**src/rtl/apb_timer_zcx.sv**
```systemverilog
// apb_timer_zcx: 32-bit prescaled down-counting APB timer with reload and IRQ.
// Build option APB_TIMER_SLVERR_EN: PSLVERR on unmapped/misaligned transfers.
module apb_timer_zcx #(
  parameter int ADDRWIDTH = 16,
  parameter int DATAWIDTH = 32,
  parameter int PRESCW    = 8
) (
  input  logic                 HCLK,
  input  logic                 HRESETn,
  input  logic                 PCLKEN,
  input  logic                 PSEL,
  input  logic                 PENABLE,
  input  logic                 PWRITE,
  input  logic [ADDRWIDTH-1:0] PADDR,
  input  logic [DATAWIDTH-1:0] PWDATA,
  output logic [DATAWIDTH-1:0] PRDATA,
  output logic                 PREADY,
  output logic                 PSLVERR,
  output logic                 TIMER_IRQ
);

  logic [2:0]           ctrl_q, ctrl_d;
  logic [DATAWIDTH-1:0] load_q, load_d;
  logic [DATAWIDTH-1:0] value_q, value_d;
  logic [PRESCW-1:0]    presc_q, presc_d;
  logic [PRESCW-1:0]    pcnt_q, pcnt_d;
  logic                 ris_q, ris_d;
  logic [DATAWIDTH-1:0] prdata_q, prdata_d;
  logic                 rd_done_q, rd_done_d;

  logic [2:0]           widx;
  logic                 mapped;
  logic                 acc;
  logic                 wr_en;
  logic                 rd_cap;
  logic                 sel_ctrl, sel_load, sel_value;
  logic                 sel_presc, sel_int;
  logic                 wr_ctrl, wr_load, wr_value;
  logic                 wr_presc, wr_int;
  logic                 match;
  logic                 tick;
  logic                 expire;
  logic [DATAWIDTH-1:0] rmux;

  assign widx   = PADDR[4:2];
  assign mapped = (PADDR[ADDRWIDTH-1:5] == '0) &&
                  (PADDR[1:0] == 2'b00) &&
                  (widx <= 3'd4);

  assign acc    = PSEL & PENABLE;
  assign wr_en  = PCLKEN & acc & PWRITE & mapped;
  assign rd_cap = PCLKEN & acc & ~PWRITE & ~rd_done_q;

  assign sel_ctrl  = mapped & (widx == 3'd0);
  assign sel_load  = mapped & (widx == 3'd1);
  assign sel_value = mapped & (widx == 3'd2);
  assign sel_presc = mapped & (widx == 3'd3);
  assign sel_int   = mapped & (widx == 3'd4);

  assign wr_ctrl  = wr_en & sel_ctrl;
  assign wr_load  = wr_en & sel_load;
  assign wr_value = wr_en & sel_value;
  assign wr_presc = wr_en & sel_presc;
  assign wr_int   = wr_en & sel_int;

  // A VALUE write or a disabling CTRL write in the same cycle swallows the tick.
  assign match  = (pcnt_q == presc_q);
  assign tick   = PCLKEN & ctrl_q[0] & match & ~wr_value &
                  ~(wr_ctrl & ~PWDATA[0]);
  assign expire = tick & (value_q == '0);

  // Read-data mux over the register map; unmapped addresses read as zero.
  always_comb begin
    rmux = '0;
    unique case (1'b1)
      sel_ctrl:  rmux[2:0] = ctrl_q;
      sel_load:  rmux = load_q;
      sel_value: rmux = value_q;
      sel_presc: rmux[PRESCW-1:0] = presc_q;
      sel_int:   rmux[0] = ris_q;
      default:   rmux = '0;
    endcase
  end

  // Next-state for registers, counter, interrupt status and read handshake.
  always_comb begin
    ctrl_d    = ctrl_q;
    load_d    = load_q;
    value_d   = value_q;
    presc_d   = presc_q;
    pcnt_d    = pcnt_q + 1'b1;
    ris_d     = ris_q;
    prdata_d  = prdata_q;
    rd_done_d = 1'b0;

    if (wr_ctrl) begin
      ctrl_d = PWDATA[2:0];
    end else if (expire && ctrl_q[2]) begin
      ctrl_d[0] = 1'b0;
    end

    if (wr_load) begin
      load_d = PWDATA;
    end

    if (wr_presc) begin
      presc_d = PWDATA[PRESCW-1:0];
    end

    if (wr_value) begin
      value_d = PWDATA;
    end else if (tick) begin
      if (value_q != '0) begin
        value_d = value_q - 1'b1;
      end else if (!ctrl_q[2]) begin
        value_d = load_q;
      end
    end

    if (!ctrl_q[0] || wr_value || (wr_ctrl && PWDATA[0]) || match) begin
      pcnt_d = '0;
    end

    ris_d = (ris_q & ~(wr_int & PWDATA[0])) | expire;

    if (acc && !PWRITE) begin
      rd_done_d = ~rd_done_q;
    end

    if (rd_cap) begin
      prdata_d = rmux;
    end
  end

  // All state advances only on PCLKEN-qualified edges.
  always_ff @(posedge HCLK or negedge HRESETn) begin
    if (!HRESETn) begin
      ctrl_q    <= '0;
      load_q    <= '0;
      value_q   <= '0;
      presc_q   <= '0;
      pcnt_q    <= '0;
      ris_q     <= 1'b0;
      prdata_q  <= '0;
      rd_done_q <= 1'b0;
    end else if (PCLKEN) begin
      ctrl_q    <= ctrl_d;
      load_q    <= load_d;
      value_q   <= value_d;
      presc_q   <= presc_d;
      pcnt_q    <= pcnt_d;
      ris_q     <= ris_d;
      prdata_q  <= prdata_d;
      rd_done_q <= rd_done_d;
    end
  end

  assign PRDATA    = prdata_q;
  assign PREADY    = ~(acc & ~PWRITE & ~rd_done_q);
  assign TIMER_IRQ = ris_q & ctrl_q[1];

`ifdef APB_TIMER_SLVERR_EN
  assign PSLVERR = acc & PREADY & ~mapped;
`else
  assign PSLVERR = 1'b0;
`endif

endmodule

```
**config.mk**
```make
export PLATFORM = ihp-sg13g2
export DESIGN_NAME = apb_timer_zcx
export DESIGN_NICKNAME = d
export VERILOG_FILES = /design/src/rtl/apb_timer_zcx.sv
export SDC_FILE = /design/constraint.sdc
export NUM_CORES = 1
export LEC_CHECK = 0
export ABC_CLOCK_PERIOD_IN_PS = 2690
export BUFFER_PORTS_ARGS = -buffer_cell sg13g2_buf_2
export CAP_MARGIN = 0
export CORE_AREA = 17 17 170 158
export CTS_CLUSTER_DIAMETER = 60
export DETAILED_ROUTE_END_ITERATION = 10
export DIE_AREA = 0 0 187 175
export GPL_ROUTABILITY_DRIVEN = 0
export GPL_TIMING_DRIVEN = 0
export PLACE_DENSITY = 0.9
export SYNTH_ARGS = -nofsm -noshare
export SYNTH_HDL_FRONTEND = slang
export SYNTH_SLANG_ARGS = --single-unit
```
**constraint.sdc**
```tcl
create_clock -name HCLK -period 2.69 [get_ports HCLK]
set_input_delay 0.1345 -clock HCLK [delete_from_list [all_inputs] [get_ports HCLK]]
set_output_delay 0.1345 -clock HCLK [all_outputs]
set_load 0.05 [all_outputs]
```
==> qor.txt, run 1 <==
Static Leak -> 518.0 nW
yosys warns -> 1
placement row count -> 36
Final Setup Violations -> 0
most frequent CP cell -> buf_1
Clk Latency, worst-skew pair -> 370 ps
total wire length -> 29950 µm
Cells after Synth -> 660
syn_nets -> 714
TritonCTS clock tree -> built
postcts setup bufs -> 0
worst slew pin tran -> 511.8 ps
Well Taps -> 0
IO Pins -> 89
Die ar. -> 32730 µm²
CTS H-tree lvls -> 5
Fillers -> 859
CP max stage cell -> nor4_2
critical path data arrival time -> 2630 ps
Main synth FF type -> dfrbpq_1
CTS Buf Count -> 49
Metal2 WL -> 14310 µm
Initial Util -> 55.01%
Sum Neg Setup Slack -> 0 ps
vias in the first global route -> 6273
max-fanout violation count -> 1
root buffer cell -> buf_8
share of cells above drive strength 1 -> 18.72%
die width -> 187 µm
CTS sink count -> 117
worst hold path class -> primary input to flop
Remaining Overflow, GRT -> 0
failing checks -> max-fanout violations
Final min period -> 2394 ps
CTS Buffer Depth -> 3
synthesized flop and latch total -> 117
number of port buffers -> 84
Worst R2R Setup Slack -> 300 ps
Antenna Nets Post-Route -> 0
top cells by count, synth -> 117 x dfrbpq_1, 67 x nand2_1, 54 x nand3_1, 51 x o21ai_1, 49 x mux2_1
Max VDD drop -> 4.785 mV
RSZ-0062 raised after global routing -> false
routed vias -> 6398
Mapped Area -> 11430 µm²
Synth area leader -> dfrbpq_1
top layer in use -> Metal5
initial antenna violation count -> 0
number of DRC markers in iteration 0 -> 672
WL/cell -> 33.58 µm
Buffers & Inverters on Critical Path -> 7
largest net degree at the start of global routing -> 17
Slew Limit Headroom -> 79.59%
Required @ worst endpoint -> 2930 ps
syn_area_per_cell -> 17.31 µm²
fin crit share -> 89.00%
synth-to-layout area growth -> 28.41%
Fin Hold WS -> 18.44 ps
skew final -> 7.450 ps
PwrDens -> 343.0 nW/µm²
first-pass GRT wire length -> 44950 µm
Seq/Total Area, Yosys -> 50.17%
DR WL Metal3 -> 12460 µm
top cells by area, synth -> dfrbpq_1 50%, mux2_1 7.8%, a22oi_1 4.4%
most common cell in the netlist -> dfrbpq_1
all-layer global routing usage -> 12.09%
Max stage delay on crit path -> 310 ps
fin. max-slew vios -> 0
CP Class -> flop to flop
clk slew on worst S/H paths -> 30 ps
DIE HEIGHT -> 175 µm
Max Clk Rate -> 0.4177 GHz
CP top delay family -> simple AND/OR/NAND/NOR gates
Final Hold Fails -> 0
status -> complete, but fails checks
worst path cell trace -> or4_1 > buf_2 > or2_1 > buf_2 > buf_1 > nor4_2 > or3_1 > buf_8 > buf_1 > buf_8 > buf_1 > nand3_1 > nand3_1
post-synthesis cell type count -> 36
Yosys top cell area share -> 50.17%
# diodes -> 0
post-DP HPWL -> 20700 µm
number of iterations in the first detailed-routing pass -> 5
Metal4 wire length -> 3108 µm
Worst setup EP type -> flop
Final nets -> 937
Residual DRC -> 0
Worst Setup Start Kind -> flop
DR vias/cell -> 7.173
core area -> 20770 µm²
CP Max Fanout -> 8
max cap viols -> 0
cell families (layout without fill, tap and decap cells):
group	after synthesis	count (layout)	share of synthesized area (%)
AOI/OAI and AO/OA	127	127	11.50
DFF	117	117	50.17
buffers and inverters	77	309	6.146
and+or+nand+nor	265	265	21.30
muxes	49	49	7.781
other	1	1	0.06352
xor gates and xnor gates	24	24	3.049
routing by layer:
layer   GRT usage, %  vias up
Metal1             -     2910
Metal2         29.74     2985
Metal3         18.26      487
Metal4         1.588       16
Metal5             0        -
per-stage QoR:
step	power, mW	cell area [µm²]	cells	util (%)	setup slack (ps)
2_1_floorplan	2.428	11430	660	-	1238
3_3_place_gp	2.497	12190	744	58.68	903.6
3_5_place_dp	2.506	12600	801	60.67	437.1
4_1_cts	5.011	14670	892	70.64	329.3
5_1_grt	5.126	14670	892	70.64	178.5
6_report	5.033	14670	892	70.64	296.0
state kept, by name (all words and copies together) (netlist names):
register,count
value_q,32
pcnt_q,8
ris_q,1
presc_q,8
load_q,32
rd_done_q,1
ctrl_q,3
PRDATA,32
worst paths after layout:
path | start | end | cells after the start
worst max-delay path | value_q[0] | value_q[19] | 13
worst min-delay path | PWDATA[2] | ctrl_q[2] | 2
worst max register to register | value_q[0] | value_q[19] | 13
worst min register to register | PRDATA[7] | PRDATA[7] | 2
max in group asynchronous | HRESETn | PRDATA[26] | 5
min in group asynchronous | HRESETn | presc_q[0] | 2
layout make-up:
class	instances	area [µm²]	share of cell area (%)
Clock buffer	49	1504	10.25
Tie cell	1	7.258	0.04946
Inverter	23	125.2	0.8532
Buffer	54	577.0	3.932
Multi-Input combinational cell	465	4986	33.98
Sequential cell	117	5732	39.06
Timing Repair Buffer	172	1682	11.46
Clock inverter	11	59.88	0.4081
where the power goes:
group / total (mW) / switching [mW] / internal [mW]
Combinational: 0.149 / 0.0840 / 0.0650
Sequential: 2.37 / 0.00411 / 2.37
Clock: 2.51 / 0.741 / 1.77
placed cells by master, fill, tap and decap left out, types with 14 or more instances in the layout:
cell type	netlist	routed
buf_8	8	41
mux2_1	49	49
nand3_1	54	54
dlygate4sd3_1	0	31
nor3_1	17	17
nand2_1	67	67
nand4_1	14	14
buf_1	31	88
nor2_1	24	24
buf_2	10	94
nand2b_1	26	26
a22oi_1	46	46
inv_1	23	34
dfrbpq_1	117	117
o21ai_1	51	51
buf_16	0	16
repair_timing:
item,in CTS,in global routing
resized for setup,0,0
endpoints found under the hold margin,57,0
hold buffers,31,0
Note: power is estimated with default switching activity, not from simulation.
==> run 2: changes to the inputs <==
==> config.mk (replaced) <==
export PLATFORM = ihp-sg13g2
export DESIGN_NAME = apb_timer_zcx
export DESIGN_NICKNAME = d
export VERILOG_FILES = /design/src/rtl/apb_timer_zcx.sv
export SDC_FILE = /design/constraint.sdc
export NUM_CORES = 1
export LEC_CHECK = 0
export BUFFER_PORTS_ARGS = -buffer_cell sg13g2_buf_2
export CAP_MARGIN = 0
export CORE_AREA = 22 22 180 167
export CTS_CLUSTER_DIAMETER = 60
export DETAILED_ROUTE_END_ITERATION = 10
export DIE_AREA = 0 0 202 189
export GPL_ROUTABILITY_DRIVEN = 0
export GPL_TIMING_DRIVEN = 0
export PLACE_DENSITY = 0.89
export SYNTH_ARGS = -nofsm -noshare
export SYNTH_HDL_FRONTEND = slang
export SYNTH_SLANG_ARGS = --single-unit
==> constraint.sdc (replaced) <==
create_clock -name HCLK -period 2.2 [get_ports HCLK]
set_input_delay 0.11 -clock HCLK [delete_from_list [all_inputs] [get_ports HCLK]]
set_output_delay 0.11 -clock HCLK [all_outputs]
set_load 0.05 [all_outputs]
==> run 2 against run 1 <==
  * Hold slack improved by 88 ps
  * Setup slack got worse by 300 ps
  * Via count fell by 3.5%
  * Global-route usage fell by 1.8 points
  * Clock power rose by 21%
  * Clock-buffer cell count did not move
  * Maximum frequency rose by 8.5%
  * Power rose by 22%
  * Sequential share of layout area fell by 0.30 points
  * Wire length fell by 0.31%
  * Critical path depth rose by 1
  * Clock skew fell by 1.1 ps
  * The run ends with max-fanout violations, negative setup slack unresolved
==> qor.txt, run 2 (synthesis gave the netlist of run 1 again) <==
Well Taps -> 0 (unchanged)
R2R cell count -> 14 (+1)
Final Hold Fails -> 0 (unchanged)
max-fanout violation count -> 1 (unchanged)
number of DRC markers in iteration 0 -> 358 (-47%)
Max VDD drop -> 4.663 mV (-2.6%)
Final min period -> 2207 ps (-187.2 ps)
IO Pins -> 89 (unchanged)
CP Max Fanout -> 8 (unchanged)
CTS Buffer Depth -> 3 (unchanged)
worst slew pin tran -> 485.0 ps (-26.81 ps)
worst hold path class -> primary input to async pin
CTS Buf Count -> 49 (unchanged)
vias in the first global route -> 6097 (-2.8%)
placed cell area -> 12600 µm² (unchanged)
Max stage delay on crit path -> 230 ps (-80 ps)
Final Setup Violations -> 1 (+1)
reg-to-reg endpoint -> value_q[1]
Antenna Nets Post-Route -> 0 (unchanged)
failing checks -> max-fanout violations, negative setup slack
most frequent CP cell -> buf_2
# diodes -> 0 (unchanged)
Remaining Overflow, GRT -> 0 (unchanged)
synth-to-layout area growth -> 29.41%
die width -> 202 µm (+8.0%)
all-layer global routing usage -> 10.32% (-1.8 points)
placement row count -> 38 (+5.6%)
CTS sink count -> 117 (unchanged)
critical path data arrival time -> 2440 ps (-190 ps)
Worst R2R Setup Slack -> -7 ps (-300 ps)
worst path cell trace -> or4_1 > buf_2 > or2_1 > buf_2 > buf_2 > nor4_2 > buf_1 > nor3_1 > buf_4 > buf_1 > buf_4 > buf_2 > a22oi_1 > o21ai_1
initial antenna violation count -> 0 (unchanged)
number of iterations in the first detailed-routing pass -> 5 (unchanged)
fin. max-slew vios -> 0 (unchanged)
total wire length -> 29860 µm (-0.31%)
Required @ worst endpoint -> 2440 ps (-490 ps)
status -> complete, but fails checks
first-pass GRT wire length -> 44760 µm (-0.43%)
Residual DRC -> 0 (unchanged)
Tot Pwr -> 6.124 mW (+22%)
root buffer cell -> buf_8
number of port buffers -> 84 (unchanged)
skew final -> 6.366 ps (-1.084 ps)
CP max stage cell -> nor4_2
PwrDens -> 414.1 nW/µm² (+21%)
fin crit share -> 100.3% (+11 points)
Slew Limit Headroom -> 80.66% (+1.1 points)
Static Leak -> 620.9 nW (+20%)
post-route setup slack -> -6.809 ps (-302.8 ps)
Worst setup EP type -> flop
Worst Setup Start Kind -> flop
Initial Util -> 50.38% (-4.6 points)
TritonCTS clock tree -> built
placed instance count -> 801 (unchanged)
Clk Latency, worst-skew pair -> 370 ps (about the same)
CP Class -> flop to flop
WL/cell -> 33.21 µm (-1.1%)
post-DP HPWL -> 21740 µm (+5.0%)
largest net degree at the start of global routing -> 17 (unchanged)
core area -> 22680 µm² (+9.2%)
Die ar. -> 38180 µm² (+17%)
share of cells above drive strength 1 -> 19.69% (+0.97 points)
clk slew on worst S/H paths -> 20 ps (about the same)
Final nets -> 944 (+0.75%)
Max Clk Rate -> 0.4531 GHz (+8.5%)
post-route cell area -> 14790 µm² (+0.78%)
DIE HEIGHT -> 189 µm (+8.0%)
highest-count cells in the layout ignoring fill and taps -> 117 x dfrbpq_1, 101 x buf_2, 86 x buf_1, 67 x nand2_1, 54 x nand3_1
r2r startpoint -> value_q[3]
CTS H-tree lvls -> 5 (unchanged)
Fin Hold WS -> 106.8 ps (+88.35 ps)
final std cells w/o fill -> 899 (+0.78%)
DR vias/cell -> 6.869 (-4.2%)
max cap viols -> 0 (unchanged)
commonest non-fill, non-tap cell in the layout -> dfrbpq_1
routed vias -> 6175 (-3.5%)
[run 2: cell count changes in the layout (fill, tap and decap cells not counted)]
cell,before,now
dlygate4sd3_1,31,33
buf_2,94,101
nor4_2,3,6
buf_1,88,86
nor4_1,13,10
[run 2: layout make-up]
type,instances,area (µm²)
multi-input cells,465,5019
inverters,23,125.2
tie cells,1,7.258
clock buffers,49,1504
flip-flops and latches,117,5732
plain buffers,54,577.0
repair buffers,179,1764
clock inverters,11,59.88
fillers,1051,7896
[run 2: worst max-delay path by stage]
| stage | slack, ps | start | end | cells past startpoint |
|---|---|---|---|---|
| after CTS | 10 | pcnt_q[0] | value_q[2] | 11 |
| after detailed placement | -120 | value_q[3] | value_q[21] | 13 |
| final | -7 | value_q[3] | value_q[1] | 14 |
| after floorplan | 750 | value_q[3] | value_q[19] | 10 |
| after global routing | -20 | value_q[3] | value_q[1] | 14 |
| after global placement | 420 | HRESETn | PRDATA[17] | 1 |
[run 2: stage by stage]
| step | util [%] | worst slack, ps | TNS (ps) |
|---|---|---|---|
| 3_3_place_gp | 53.74 | 418.5 | 0 |
| 5_1_grt | 65.19 | -21.02 | -27.17 |
| 4_1_cts | 64.98 | 10.83 | 0 |
| 3_5_place_dp | 55.56 | -115.6 | -772.4 |
| 6_report | 65.19 | -6.809 | -6.809 |
| 2_1_floorplan | - | 748.1 | 0 |
[run 2: what timing repair did]
item / in CTS / in global routing
setup buffers: 3 / 2
setup endpoints to repair: 16 / 22
hold buffers: 33 / 0
hold endpoints to repair: 70 / 0
pin swaps: 1 / 1
gates resized for setup: 2 / 8
[run 2: layer usage]
layer	global-route usage, %	vias to the layer above	wire (µm)
Metal5	0.1264	-	225
Metal4	0.6969	26	2263
Metal3	16.77	343	13670
Metal2	24.66	2889	13700
Metal1	-	2917	-
[run 2: worst max-delay path, delay by kind of cell, from the launching register on]
| kind | cells | cell delay (ps) |
|---|---|---|
| AOI/OAI and AO/OA | 2 | 220 |
| and+or+nand+nor | 4 | 620 |
| DFF | 1 | 210 |
| buffers and inverters | 8 | 1040 |
[run 2: power by group]
group	internal, mW	switching [mW]
Combinational	0.0824	0.102
Sequential	2.89	0.00476
Clock	2.17	0.874
==> run 3: changes to the inputs <==
--- a/config.mk
+++ b/config.mk
@@ -13,7 +13,8 @@
 export DIE_AREA = 0 0 202 189
 export GPL_ROUTABILITY_DRIVEN = 0
 export GPL_TIMING_DRIVEN = 0
-export PLACE_DENSITY = 0.89
+export PLACE_DENSITY = 0.77
+export RECOVER_POWER = 25
 export SYNTH_ARGS = -nofsm -noshare
 export SYNTH_HDL_FRONTEND = slang
 export SYNTH_SLANG_ARGS = --single-unit
==> run 3 against run 2 <==
  * Register-to-register slack improved by 120 ps
  * Utilization decreased by 0.16 points
  * Design area decreased by 0.25%
  * Critical path depth shrank 1
  * Setup slack improved by 120 ps
  * Clock skew up 4.7 ps
  * Largest cell class unchanged
  * Non-clock buffer count is 3 lower
  * The flow finishes with violations (max-fanout violations)
  * Via count is 1.7% lower
  * Hold slack worse by 60 ps
  * Flip-flop and latch count unchanged
  * Global-route usage down 0.36 points
  * Largest power group unchanged
==> qor.txt, run 3 (synthesis gave the netlist of run 1 again) <==
Final min period -> 2082 ps (-124.6 ps)
failing checks -> max-fanout violations
skew final -> 11.11 ps (+4.746 ps)
Remaining Overflow, GRT -> 0 (unchanged)
Slew Limit Headroom -> 78.50% (-2.2 points)
Final Hold Fails -> 0 (unchanged)
critical path data arrival time -> 2310 ps (-130 ps)
number of DRC markers in iteration 0 -> 413 (+15%)
fin. max-slew vios -> 0 (unchanged)
Metal4 wire length -> 2094 µm (-7.5%)
all-layer global routing usage -> 9.962% (-0.36 points)
Tot Pwr -> 6.118 mW (about the same)
Antenna Nets Post-Route -> 0 (unchanged)
post-DP HPWL -> 21550 µm (-0.85%)
routed vias -> 6071 (-1.7%)
Clk Latency, worst-skew pair -> 370 ps (about the same)
number of port buffers -> 84 (unchanged)
commonest non-fill, non-tap cell in the layout -> dfrbpq_1
CTS Buffer Depth -> 3 (unchanged)
Required @ worst endpoint -> 2420 ps (-20 ps)
vias in the first global route -> 6030 (-1.1%)
highest-count cells in the layout ignoring fill and taps -> 117 x dfrbpq_1, 98 x buf_2, 87 x buf_1, 67 x nand2_1, 54 x nand3_1
status -> complete, but fails checks
Hold Path Cell Cnt -> 4
IO Pins -> 89 (unchanged)
CTS sink count -> 117 (unchanged)
initial antenna violation count -> 0 (unchanged)
CP Class -> flop to flop
final std cells w/o fill -> 896 (-0.33%)
DR vias/cell -> 6.776 (-1.4%)
placement row count -> 38 (unchanged)
placed instance count -> 802 (+0.12%)
Well Taps -> 0 (unchanged)
worst hold path class -> primary input to flop
Die ar. -> 38180 µm² (unchanged)
final core occ -> 65.03% (-0.16 points)
DR WL Metal3 -> 12280 µm (-10%)
first-pass GRT wire length -> 43440 µm (-2.9%)
max cap viols -> 0 (unchanged)
worst slew pin tran -> 539.2 ps (+54.23 ps)
fin crit share -> 94.65% (-5.7 points)
Residual DRC -> 0 (unchanged)
Final Setup Violations -> 0 (-1)
synth-to-layout area growth -> 29.09%
Max VDD drop -> 6.660 mV (+43%)
Metal2 WL -> 14250 µm (+4.0%)
Max Clk Rate -> 0.4803 GHz (+6.0%)
die width -> 202 µm (unchanged)
clk slew on worst S/H paths -> 20 ps (about the same)
PwrDens -> 414.8 nW/µm² (+0.16%)
DIE HEIGHT -> 189 µm (unchanged)
CTS H-tree lvls -> 5 (unchanged)
root buffer cell -> buf_8
max-fanout violation count -> 1 (unchanged)
CP Max Fanout -> 8 (unchanged)
largest net degree at the start of global routing -> 17 (unchanged)
WL/cell -> 32.00 µm (-3.6%)
Static Leak -> 626.3 nW (+0.88%)
CTS Buf Count -> 49 (unchanged)
RSZ-0062 raised after global routing -> false
share of cells above drive strength 1 -> 19.42% (-0.27 points)
Worst Setup Start Kind -> flop
Initial Util -> 50.38% (unchanged)
TritonCTS clock tree -> built
Fin Hold WS -> 46.63 ps (-60.15 ps)
number of iterations in the first detailed-routing pass -> 5 (unchanged)
core area -> 22680 µm² (unchanged)
Worst setup EP type -> flop
total wire length -> 28670 µm (-4.0%)
Final nets -> 941 (-0.32%)
R2R cell count -> 13 (-1)
# diodes -> 0 (unchanged)
## run 3: cell types whose count changed in the layout (fill, tap and decap cells not counted), sizes merged
cell / previous run / this run
buf: 249 / 247
dlygate4sd3: 33 / 32
## run 3: power by group
| group | switching, mW | internal, mW |
|---|---|---|
| logic | 0.0997 | 0.0815 |
| clock network | 0.871 | 2.17 |
| registers | 0.00548 | 2.89 |
| total | 0.976 | 5.14 |
## run 3: final timing paths
check / to / from / slack (ps)
setup / recovery: value_q[29] / value_q[0] / 120
hold / removal: ris_q / PWDATA[0] / 50
setup reg to reg: value_q[29] / value_q[0] / 120
hold reg to reg: PRDATA[25] / PRDATA[25] / 280
max in group asynchronous: PRDATA[25] / HRESETn / 1340
min in group asynchronous: value_q[7] / HRESETn / 110
## run 3: per-stage QoR
step / setup TNS (ps) / area, µm² / setup slack, ps
3_5_place_dp: -600.9 / 12610 / -93.22
3_3_place_gp: 0 / 12190 / 424.9
2_1_floorplan: 0 / 11430 / 748.1
4_1_cts: 0 / 14710 / 21.21
6_report: 0 / 14750 / 117.8
5_1_grt: 0 / 14750 / 57.59
## run 3: what timing repair did
action	4_1_cts	5_1_grt
endpoints found under the hold margin	70	0
endpoints found under the setup margin	14	18
gates resized for setup	1	7
pin swaps	1	1
setup buffers	2	0
hold buffers	32	0
cloned	0	0
## run 3: layer usage
layer | up-vias | part of all wire, % | GRT usage (%)
Metal1 | 2905 | - | -
Metal2 | 2840 | 50 | 25.53
Metal3 | 318 | 43 | 15.26
Metal4 | 8 | 7.3 | 0.3020
Metal5 | - | 0.18 | 0
## run 3: worst max-delay path, cell delays in order (launching register included)
cell and delay [ps]:
dfrbpq_1 230, or4_1 220, buf_2 120, or2_1 120, buf_2 100, buf_2 140, nor4_2 140, buf_1 130
nor3_1 50, buf_4 90, buf_1 170, buf_4 130, buf_2 150, a221oi_1 170
## run 3: area by class of cell
class,instances,area [µm²]
Inverter,23,125.2
Clock inverter,11,59.88
Clock buffer,49,1504
Timing Repair Buffer,176,1727
Tie cell,1,7.258
Multi-Input combinational cell,465,5019
Buffer,54,577.0
Sequential cell,117,5732
Fill cell,1042,7933
